--- src/rtl/ram512_mover.sv ---
// ram512_mover - block-transfer engine for a 512 x 16 synchronous RAM port
// (registered read data, write-first-cycle-read-old).
// Executes one command at a time: FILL a region with a constant, COPY a region,
// SUM a region, or (optional) CMP two regions. Regions wrap 0x1FF -> 0x000.
//
// Optional feature macro: RAM512_MOVER_CMP_EN (op 11 = CMP; undefined -> op 11 is illegal)
//
// Ports
//   clk, reset_n          clock, asynchronous active-low reset
//   start, op             command strobe (sampled in IDLE only), opcode
//   src_addr, dst_addr    9-bit region bases
//   len                   word count, legal 1..512
//   fill_data             FILL constant
//   busy, done, error     status; error is valid with the one-cycle done pulse
//   result                SUM total or CMP mismatch count
//   mem_addr/we/wdata     RAM address, write enable, write data
//   mem_rdata             RAM read data (address of the previous cycle)
//
// state    | meaning
// ---------+------------------------------------------------------
// IDLE     | waiting for start
// FILL     | one write per cycle of fill_data
// CP_RD    | COPY: read source word
// CP_WR    | COPY: write the word just read to the destination
// SUM_RD   | SUM: pipelined reads, accumulate previous read
// SUM_LAST | SUM: absorb the final word
// CMP_S    | CMP: read source, compare previous pair
// CMP_D    | CMP: read destination, capture source word
// CMP_LAST | CMP: compare the final pair
// FIN      | done pulse, back to IDLE
module ram512_mover (
  input  logic        clk,
  input  logic        reset_n,
  input  logic        start,
  input  logic [1:0]  op,
  input  logic [8:0]  src_addr,
  input  logic [8:0]  dst_addr,
  input  logic [9:0]  len,
  input  logic [15:0] fill_data,
  output logic        busy,
  output logic        done,
  output logic        error,
  output logic [15:0] result,
  output logic [8:0]  mem_addr,
  output logic        mem_we,
  output logic [15:0] mem_wdata,
  input  logic [15:0] mem_rdata
);

  typedef enum logic [3:0] {
    IDLE, FILL, CP_RD, CP_WR, SUM_RD, SUM_LAST, FIN
`ifdef RAM512_MOVER_CMP_EN
    , CMP_S, CMP_D, CMP_LAST
`endif
  } state_t;

  state_t      state;
  logic [9:0]  cnt;      // words remaining after the current one
  logic [8:0]  ptr_s;
  logic [8:0]  ptr_d;
  logic        first;    // no read data in flight yet
  logic [15:0] wdata_q;
  logic        op_bad;

`ifdef RAM512_MOVER_CMP_EN
  logic [15:0] cap;
  assign op_bad = 1'b0;
`else
  assign op_bad = (op == 2'b11);
`endif

  // COPY writes the word the RAM is presenting this cycle, so that path is combinational.
  assign mem_wdata = (state == CP_WR) ? mem_rdata : wdata_q;

  always_ff @(posedge clk or negedge reset_n) begin
    if (!reset_n) begin
      state    <= IDLE;
      busy     <= 1'b0;
      done     <= 1'b0;
      error    <= 1'b0;
      result   <= 16'h0000;
      mem_addr <= 9'h000;
      mem_we   <= 1'b0;
      wdata_q  <= 16'h0000;
      cnt      <= 10'd0;
      ptr_s    <= 9'h000;
      ptr_d    <= 9'h000;
      first    <= 1'b0;
`ifdef RAM512_MOVER_CMP_EN
      cap      <= 16'h0000;
`endif
    end else begin
      done <= 1'b0;
      case (state)
        IDLE: begin
          if (start) begin
            error  <= 1'b0;
            result <= 16'h0000;
            if (len == 10'd0 || len > 10'd512 || op_bad) begin
              error <= 1'b1;
              done  <= 1'b1;
              state <= FIN;
            end else begin
              busy  <= 1'b1;
              cnt   <= len - 10'd1;
              first <= 1'b1;
              ptr_s <= src_addr + 9'd1;
              ptr_d <= dst_addr + 9'd1;
              case (op)
                2'b00: begin
                  mem_addr <= dst_addr;
                  mem_we   <= 1'b1;
                  wdata_q  <= fill_data;
                  state    <= FILL;
                end
                2'b01: begin
                  mem_addr <= src_addr;
                  ptr_d    <= dst_addr;
                  state    <= CP_RD;
                end
                2'b10: begin
                  mem_addr <= src_addr;
                  state    <= SUM_RD;
                end
`ifdef RAM512_MOVER_CMP_EN
                2'b11: begin
                  mem_addr <= src_addr;
                  ptr_d    <= dst_addr;
                  state    <= CMP_S;
                end
`endif
                default: state <= IDLE;
              endcase
            end
          end
        end
        FILL: begin
          if (cnt == 10'd0) begin
            mem_we  <= 1'b0;
            wdata_q <= 16'h0000;
            busy    <= 1'b0;
            done    <= 1'b1;
            state   <= FIN;
          end else begin
            mem_addr <= ptr_d;
            ptr_d    <= ptr_d + 9'd1;
            cnt      <= cnt - 10'd1;
          end
        end
        CP_RD: begin
          mem_addr <= ptr_d;
          ptr_d    <= ptr_d + 9'd1;
          mem_we   <= 1'b1;
          state    <= CP_WR;
        end
        CP_WR: begin
          mem_we <= 1'b0;
          if (cnt == 10'd0) begin
            busy  <= 1'b0;
            done  <= 1'b1;
            state <= FIN;
          end else begin
            mem_addr <= ptr_s;
            ptr_s    <= ptr_s + 9'd1;
            cnt      <= cnt - 10'd1;
            state    <= CP_RD;
          end
        end
        SUM_RD: begin
          first <= 1'b0;
          if (!first) result <= result + mem_rdata;
          if (cnt == 10'd0) begin
            state <= SUM_LAST;
          end else begin
            mem_addr <= ptr_s;
            ptr_s    <= ptr_s + 9'd1;
            cnt      <= cnt - 10'd1;
          end
        end
        SUM_LAST: begin
          result <= result + mem_rdata;
          busy   <= 1'b0;
          done   <= 1'b1;
          state  <= FIN;
        end
`ifdef RAM512_MOVER_CMP_EN
        CMP_S: begin
          first <= 1'b0;
          if (!first && mem_rdata != cap && result != 16'hFFFF) result <= result + 16'd1;
          mem_addr <= ptr_d;
          ptr_d    <= ptr_d + 9'd1;
          state    <= CMP_D;
        end
        CMP_D: begin
          cap <= mem_rdata;
          if (cnt == 10'd0) begin
            state <= CMP_LAST;
          end else begin
            mem_addr <= ptr_s;
            ptr_s    <= ptr_s + 9'd1;
            cnt      <= cnt - 10'd1;
            state    <= CMP_S;
          end
        end
        CMP_LAST: begin
          if (mem_rdata != cap && result != 16'hFFFF) result <= result + 16'd1;
          busy  <= 1'b0;
          done  <= 1'b1;
          state <= FIN;
        end
`endif
        FIN:     state <= IDLE;
        default: state <= IDLE;
      endcase
    end
  end

endmodule

--- config.mk ---
export PLATFORM = asap7
export DESIGN_NAME = ram512_mover
export DESIGN_NICKNAME = d
export VERILOG_FILES = /design/src/rtl/ram512_mover.sv
export SDC_FILE = /design/constraint.sdc
export NUM_CORES = 1
export LEC_CHECK = 0
export BUFFER_PORTS_ARGS = -buffer_cell BUFx2_ASAP7_75t_R
export CAP_MARGIN = 20
export CELL_PAD_IN_SITES_DETAIL_PLACEMENT = 1
export CELL_PAD_IN_SITES_GLOBAL_PLACEMENT = 2
export CORE_MARGIN = 1
export CORE_UTILIZATION = 40
export CORNER = BC
export CTS_CLUSTER_SIZE = 14
export DETAILED_ROUTE_END_ITERATION = 8
export GPL_ROUTABILITY_DRIVEN = 1
export PLACE_DENSITY = 0.88
export SLEW_MARGIN = 20
export SYNTH_ARGS = -nofsm -noshare
export SYNTH_HDL_FRONTEND = slang
export SYNTH_SLANG_ARGS = --single-unit
--- constraint.sdc ---
# times in ps, capacitances in fF
create_clock -name clk -period 535 [get_ports clk]
set_input_delay 80.25 -clock clk [delete_from_list [all_inputs] [get_ports clk]]
set_output_delay 80.25 -clock clk [all_outputs]
set_load 1 [all_outputs]
==> flow_metrics.py, run 1 <==
metrics = {
    "finish": {
        "area_delta_synth_final_pct": 16.02,
        "fin_nets": 927,
        "seqCellArea_um2": 29.19,
        "fin_area_um2": 102.7,
        "fill_cells": 1508,
        "multi_input_area_um2": 53.07,
        "num_antenna_cells": 0,
        "drive_above_1_share_pct": 34.76,
    },
    "setup_path": {
        "slowest_delay_ps": 89,
        "slowest_stage": "DFFASRHQNx1",
        "cp.arrival_ps": 319,
        "cp_max_fo": 32,
        "worstSetupStartpointType": "register",
        "path_cells": "INVx1, AND3x1, BUFx3, NOR2x1, AO21x1, BUFx2",
        "criticalPathCategory": "register to primary output",
        "critPathCaptureType": "primary output",
        "crit_required_ps": 455,
    },
    "cts": {
        "cts_tree": "done",
        "cts_buffers": 9,
        "cts-hold-fix-buffers": 0,
        "clockRootBuffer": "BUFx4",
        "path_clk_slew_ps": 18,
        "cts_max_level": 3,
        "clock_latency_ps": 48,
        "clockBufferDepth": 2,
        "post-cts-setup-buffers": 0,
        "clock-sinks": 77,
        "ctsResizeCount": 0,
    },
    "power_and_ir_drop": {
        "ir_worst_vdd_mv": 3.753,
        "powerDensity_nw_per_um2": 16830,
        "p_leak_nw": 55.46,
        "power_w": 0.001729,
    },
    "routing": {
        "vias_per_cell": 7.378,
        "wirelength_um": 2206,
        "drc": 0,
        "dr.pass1.iters": 4,
        "dr_total_vias": 7186,
        "first_iter_violations": 145,
        "wl_per_cell_um": 2.265,
        "antenna_left": 0,
    },
    "logic_synthesis": {
        "synth.largest_area_cell": "DFFASRHQNx1",
        "ys.warnings.count": 1,
        "synth_area_um2": 88.56,
        "synth_seq_cells": 77,
        "synthArstFlopShare_pct": 100.0,
        "synth.area.top_cells": "DFFASRHQNx1 (33%), AO21x1 (8.6%), AO22x1 (4.6%)",
        "syn_inst": 694,
        "ys_types": 42,
        "yosys.area.top_type_share_pct": 32.96,
        "yosysSeqAreaShare_pct": 32.96,
        "synth.avg_cell_area_um2": 0.1276,
        "ys.flop_type": "DFFASRHQNx1",
    },
    "floorplanning": {
        "core_um2": 216.5,
        "die_w_um": 16.88,
        "die_area_um2": 284.9,
        "row_count": 54,
        "io_pins": 110,
        "fp.dieH_um": 16.88,
        "start_util_pct": 40.90,
    },
    "global_routing": {
        "grt_start_max_net_pins": 46,
        "grt_pass1_vias": 6814,
        "grt_usage_pct": 9.276,
        "grt_overflow": 0,
        "grt_pass1_wl_um": 3435,
    },
    "min_path": {
        "hold_class": "register to register",
    },
    "sta": {
        "maxSlewHeadroom_pct": 48.25,
        "timing.final.crit_share_pct": 74.56,
        "hold_viol": 0,
        "slew_violations": 0,
        "setup_tns_ps": 0,
        "worst_pin_slew_ps": 165.6,
        "fmax_mhz": 2507,
        "setup_viol": 0,
        "finalCriticalPeriod_ps": 398.9,
        "rsz0062_at_grt": "no",
        "finalClockSkew_ps": 3.860,
    },
    "flow_run": {
        "drv_cap": 0,
    },
    "place": {
        "gp_congestion": 0.5844,
        "placed_cell_area_um2": 100.7,
        "hpwl_um": 1704,
        "io_buffers": 109,
    },
    "status": {
        "status": "completed",
    },
}
-- worst paths after layout --
| kind | start | endpoint | slack, ps | depth (start not counted) |
|---|---|---|---|---|
| setup / recovery | state[0]$_DFFE_PN0P_ | mem_wdata[14] | 136 | 6 |
| hold / removal | result[1]$_DFFE_PN0P_ | result[1]$_DFFE_PN0P_ | 40 | 1 |
| setup reg to reg | state[2]$_DFFE_PN0P_ | result[13]$_DFFE_PN0P_ | 183 | 9 |
| hold reg to reg | result[1]$_DFFE_PN0P_ | result[1]$_DFFE_PN0P_ | 40 | 1 |
| max in group asynchronous | reset_n | ptr_d[7]$_DFFE_PN0P_ | 381 | 2 |
| min in group asynchronous | reset_n | wdata_q[7]$_DFFE_PN0P_ | 59 | 1 |
-- per-stage QoR --
| stage | util (%) | cells | worst slack [ps] | hold slack (ps) |
|---|---|---|---|---|
| floorplan | - | 770 | 249.9 | 37.48 |
| global placement | 46.51 | 958 | 198.9 | 39.14 |
| detailed placement | 46.51 | 958 | 189.9 | 38.93 |
| CTS | 47.45 | 974 | 146.2 | 38.98 |
| global route | 47.45 | 974 | 123.0 | 37.69 |
| finish | 47.45 | 974 | 136.1 | 39.61 |
-- Yosys cell counts (all sizes together), types with 5 or more instances --
| master | number |
|---|---|
| OAI21 | 20 |
| DFFASRHQN | 77 |
| AND3 | 24 |
| NOR2 | 45 |
| AND2 | 43 |
| OAI22 | 5 |
| NAND2 | 30 |
| AO21 | 89 |
| OR3 | 29 |
| XNOR2 | 22 |
| AO32 | 14 |
| AOI21 | 10 |
| AO221 | 5 |
| OA21 | 37 |
| OR2 | 19 |
| INV | 83 |
| AO22 | 32 |
| OA211 | 17 |
| XOR2 | 17 |
| BUF | 33 |
| OR4 | 5 |
| AND4 | 17 |
-- worst max-delay path, delay by kind of cell (launching register included) --
kind                   cells  cell delay [ps]
AO/OA/AOI/OAI              1               18
AND/OR/NAND/NOR            2               41
buffers and inverters      3              101
flip-flops                 1               89
-- area by class of cell --
type	count	share of cell area (%)
clock buffer	15	1.887
clock inverter	1	0.09933
inverter	83	3.533
multi-input combinational	500	51.65
sequential	77	28.41
tap	108	3.065
tie	77	3.278
timing repair buffer	113	8.074
-- power by group --
| part | switching, W | internal (W) | total [W] |
|---|---|---|---|
| Clock | 0.0000788 | 0.0000923 | 0.000171 |
| Combinational | 0.000560 | 0.000562 | 0.00112 |
| Sequential | 0.0000980 | 0.000338 | 0.000436 |
| Total | 0.000737 | 0.000992 | 0.00173 |
-- cell usage in the layout, fill, tap and decap left out, types with 2 or more instances in the layout --
master / count
BUFx2: 111
AO21x1: 87
INVx1: 83
DFFASRHQNx1: 77
TIEHIx1: 77
NOR2x1: 45
AND2x2: 43
OA21x2: 37
AO22x1: 31
NAND2x1: 30
OR3x1: 29
AND3x1: 23
XNOR2x2: 22
OAI21x1: 20
OR2x2: 19
XOR2x2: 17
OA211x2: 17
AND4x1: 16
AO32x1: 14
AOI21x1: 10
BUFx4: 9
OR4x1: 5
AO221x1: 5
OAI22x1: 5
MAJx2: 4
BUFx3: 4
BUFx12: 3
NOR3x1: 2
AO21x2: 2
AO211x2: 2
OA22x2: 2
AND5x1: 2
-- metal layers --
metal	global-route usage [%]	wire length, um
M4	1.890	163
M2	21.60	874
M5	2.858	83
M6	0	0
M7	0	0
M3	18.87	1085
-- flip-flops by register name, summed over array words and instances (netlist names), 3 cells and up --
signal and cells:
ptr_d 9, result 16, state 3, cnt 10
wdata_q 16, ptr_s 9, mem_addr 9
-- cell families after synthesis --
kind of cell	share of synthesized area [%]
buf+inv	7.063
flops	32.96
simple gates	22.59
compound gates	29.45
fa+ha+maj	0.8232
other cells	0.04939
xor+xnor	7.063
Note: power is estimated with default switching activity, not from simulation.
==> inputs of run 2 (changes only) <==
Settings changed: CORE_UTILIZATION 40 to 34, PLACE_DENSITY 0.88 to 0.8.
Clock period 535 ps to 330 ps, I/O delays scaled along.
==> flow_metrics.py, run 2 (same netlist as run 1, synthesis figures left out) <==
metrics = {
    "status": {
        "status": "completed",
    },
    "finish": {
        "fin_nets": 939,
        "multi_input_area_um2": 53.07,
        "area_delta_synth_final_pct": 17.67,
        "seqCellArea_um2": 29.19,
        "drive_above_1_share_pct": 35.76,
        "fin_area_um2": 104.2,
        "top_regs": "result (16), wdata_q (16), cnt (10)",
        "num_antenna_cells": 0,
        "layout_commonest_cell": "BUFx2",
        "fill_cells": 1690,
        "final_cell_mix": "BUFx2 (110), AO21x1 (87), INVx1 (82)",
    },
    "floorplanning": {
        "core_um2": 256.3,
        "fp.dieH_um": 18.14,
        "die_area_um2": 329.0,
        "start_util_pct": 34.55,
        "die_w_um": 18.14,
        "row_count": 59,
        "io_pins": 110,
    },
    "setup_path": {
        "path_depth": 6,
        "worstSetupStartpointType": "register",
        "r2r_cells": 8,
        "critPathCaptureType": "primary output",
        "cp_top_family": "buffers and inverters",
        "cp_max_fo": 32,
        "critPathBufInv": 3,
        "crit_required_ps": 281,
        "path_cells": "INVx2, AND3x1, BUFx3, NOR2x1, AO21x1, BUFx2",
        "cp.arrival_ps": 266,
        "slowest_delay_ps": 71,
        "slowest_stage": "DFFASRHQNx1",
        "criticalPathCategory": "register to primary output",
    },
    "sta": {
        "slew_violations": 0,
        "hold_viol": 0,
        "finalCriticalPeriod_ps": 315.4,
        "setup_viol": 0,
        "worst_pin_slew_ps": 93.78,
        "fmax_mhz": 3170,
        "maxSlewHeadroom_pct": 70.69,
        "rsz0062_at_grt": "no",
        "timing.final.crit_share_pct": 95.59,
        "setup_tns_ps": 0,
        "finalClockSkew_ps": 3.491,
    },
    "place": {
        "io_buffers": 109,
        "gp_congestion": 0.5476,
        "hpwl_um": 1690,
        "placed_cell_area_um2": 102.0,
    },
    "routing": {
        "dr.pass1.iters": 4,
        "first_iter_violations": 160,
        "drc": 0,
        "dr_total_vias": 7064,
        "vias_per_cell": 7.092,
        "drt-m2-wl_um": 975,
        "dr_wl_m4_um": 174,
        "wirelength_um": 2216,
        "wl_per_cell_um": 2.225,
        "wl_m3_um": 1005,
        "antenna_left": 0,
    },
    "power_and_ir_drop": {
        "powerDensity_nw_per_um2": 27290,
        "p_leak_nw": 56.58,
        "ir_worst_vdd_mv": 5.183,
    },
    "cts": {
        "cts_max_level": 3,
        "cts_buffers": 9,
        "cts_tree": "done",
        "clockRootBuffer": "BUFx4",
        "clock_latency_ps": 49,
        "clockBufferDepth": 2,
        "clock-sinks": 77,
        "path_clk_slew_ps": 19,
        "cts-hold-fix-buffers": 0,
    },
    "global_routing": {
        "grt_pass1_wl_um": 3439,
        "grt_usage_pct": 8.169,
        "grt_pass1_vias": 6692,
        "grt_start_max_net_pins": 59,
        "grt_overflow": 0,
    },
    "min_path": {
        "hold_class": "input pin to async pin",
    },
    "flow_run": {
        "drv_cap": 0,
    },
}
==> run 2: cell types whose count changed in the layout (fill, tap and decap cells not counted), sizes merged <==
cell | before | now
BUF | 128 | 140
==> run 2: metal layers <==
layer / track usage, % / part of all wire, % / vias to the layer above
M1: - / - / 2698
M2: 20.57 / 44 / 3981
M3: 15.32 / 45 / 315
M4: 2.208 / 7.9 / 70
M5: 2.060 / 2.8 / 0
M6: 0 / 0 / 0
M7: 0 / 0 / -
==> run 2: metrics by stage <==
stage                     utilization (%)  setup slack, ps  total power (W)  std cells  hold WS (ps)
after global routing                40.65            1.350         0.002966        996         5.588
after global placement              39.80            47.20         0.002567        979         39.09
final                               40.65            14.57         0.002844        996         8.358
after floorplan                         -            71.38         0.002285        770         32.60
after CTS                           40.64          0.02795         0.002859        996         7.262
after detailed placement            39.80            44.39         0.002576        979         39.08
==> run 2: area by class of cell <==
class	count	share of cell area, %
tie	77	3.232
timing repair buffer	125	9.025
multi-input combinational	500	50.93
clock inverter	1	0.09794
tap	118	3.302
inverter	83	3.498
sequential	77	28.01
clock buffer	15	1.903
==> run 2: report_power, final <==
group	internal, W	leakage, nW	switching, W
clock	0.000153	1.72	0.000128
sequential	0.000548	8.62	0.000130
combinational	0.000937	46.2	0.000949
==> run 2: timing repair <==
| action | 4_1_cts | 5_1_grt |
|---|---|---|
| setup buffers | 1 | 0 |
| setup endpoints to repair | 16 | 16 |
| pin swaps | 0 | 0 |
| gates resized for setup | 0 | 1 |
==> run 2: path summary, 6_finish.rpt <==
check,from,endpoint,slack (ps)
worst max-delay path,state[0]$_DFFE_PN0P_,mem_wdata[11],15
worst min-delay path,reset_n,wdata_q[4]$_DFFE_PN0P_,8
worst max register to register,state[0]$_DFFE_PN0P_,ptr_s[8]$_DFFE_PN0P_,43
worst min register to register,result[1]$_DFFE_PN0P_,result[1]$_DFFE_PN0P_,39
max in group asynchronous,reset_n,cnt[1]$_DFFE_PN0P_,251
min in group clk,fill_data[14],wdata_q[14]$_DFFE_PN0P_,10
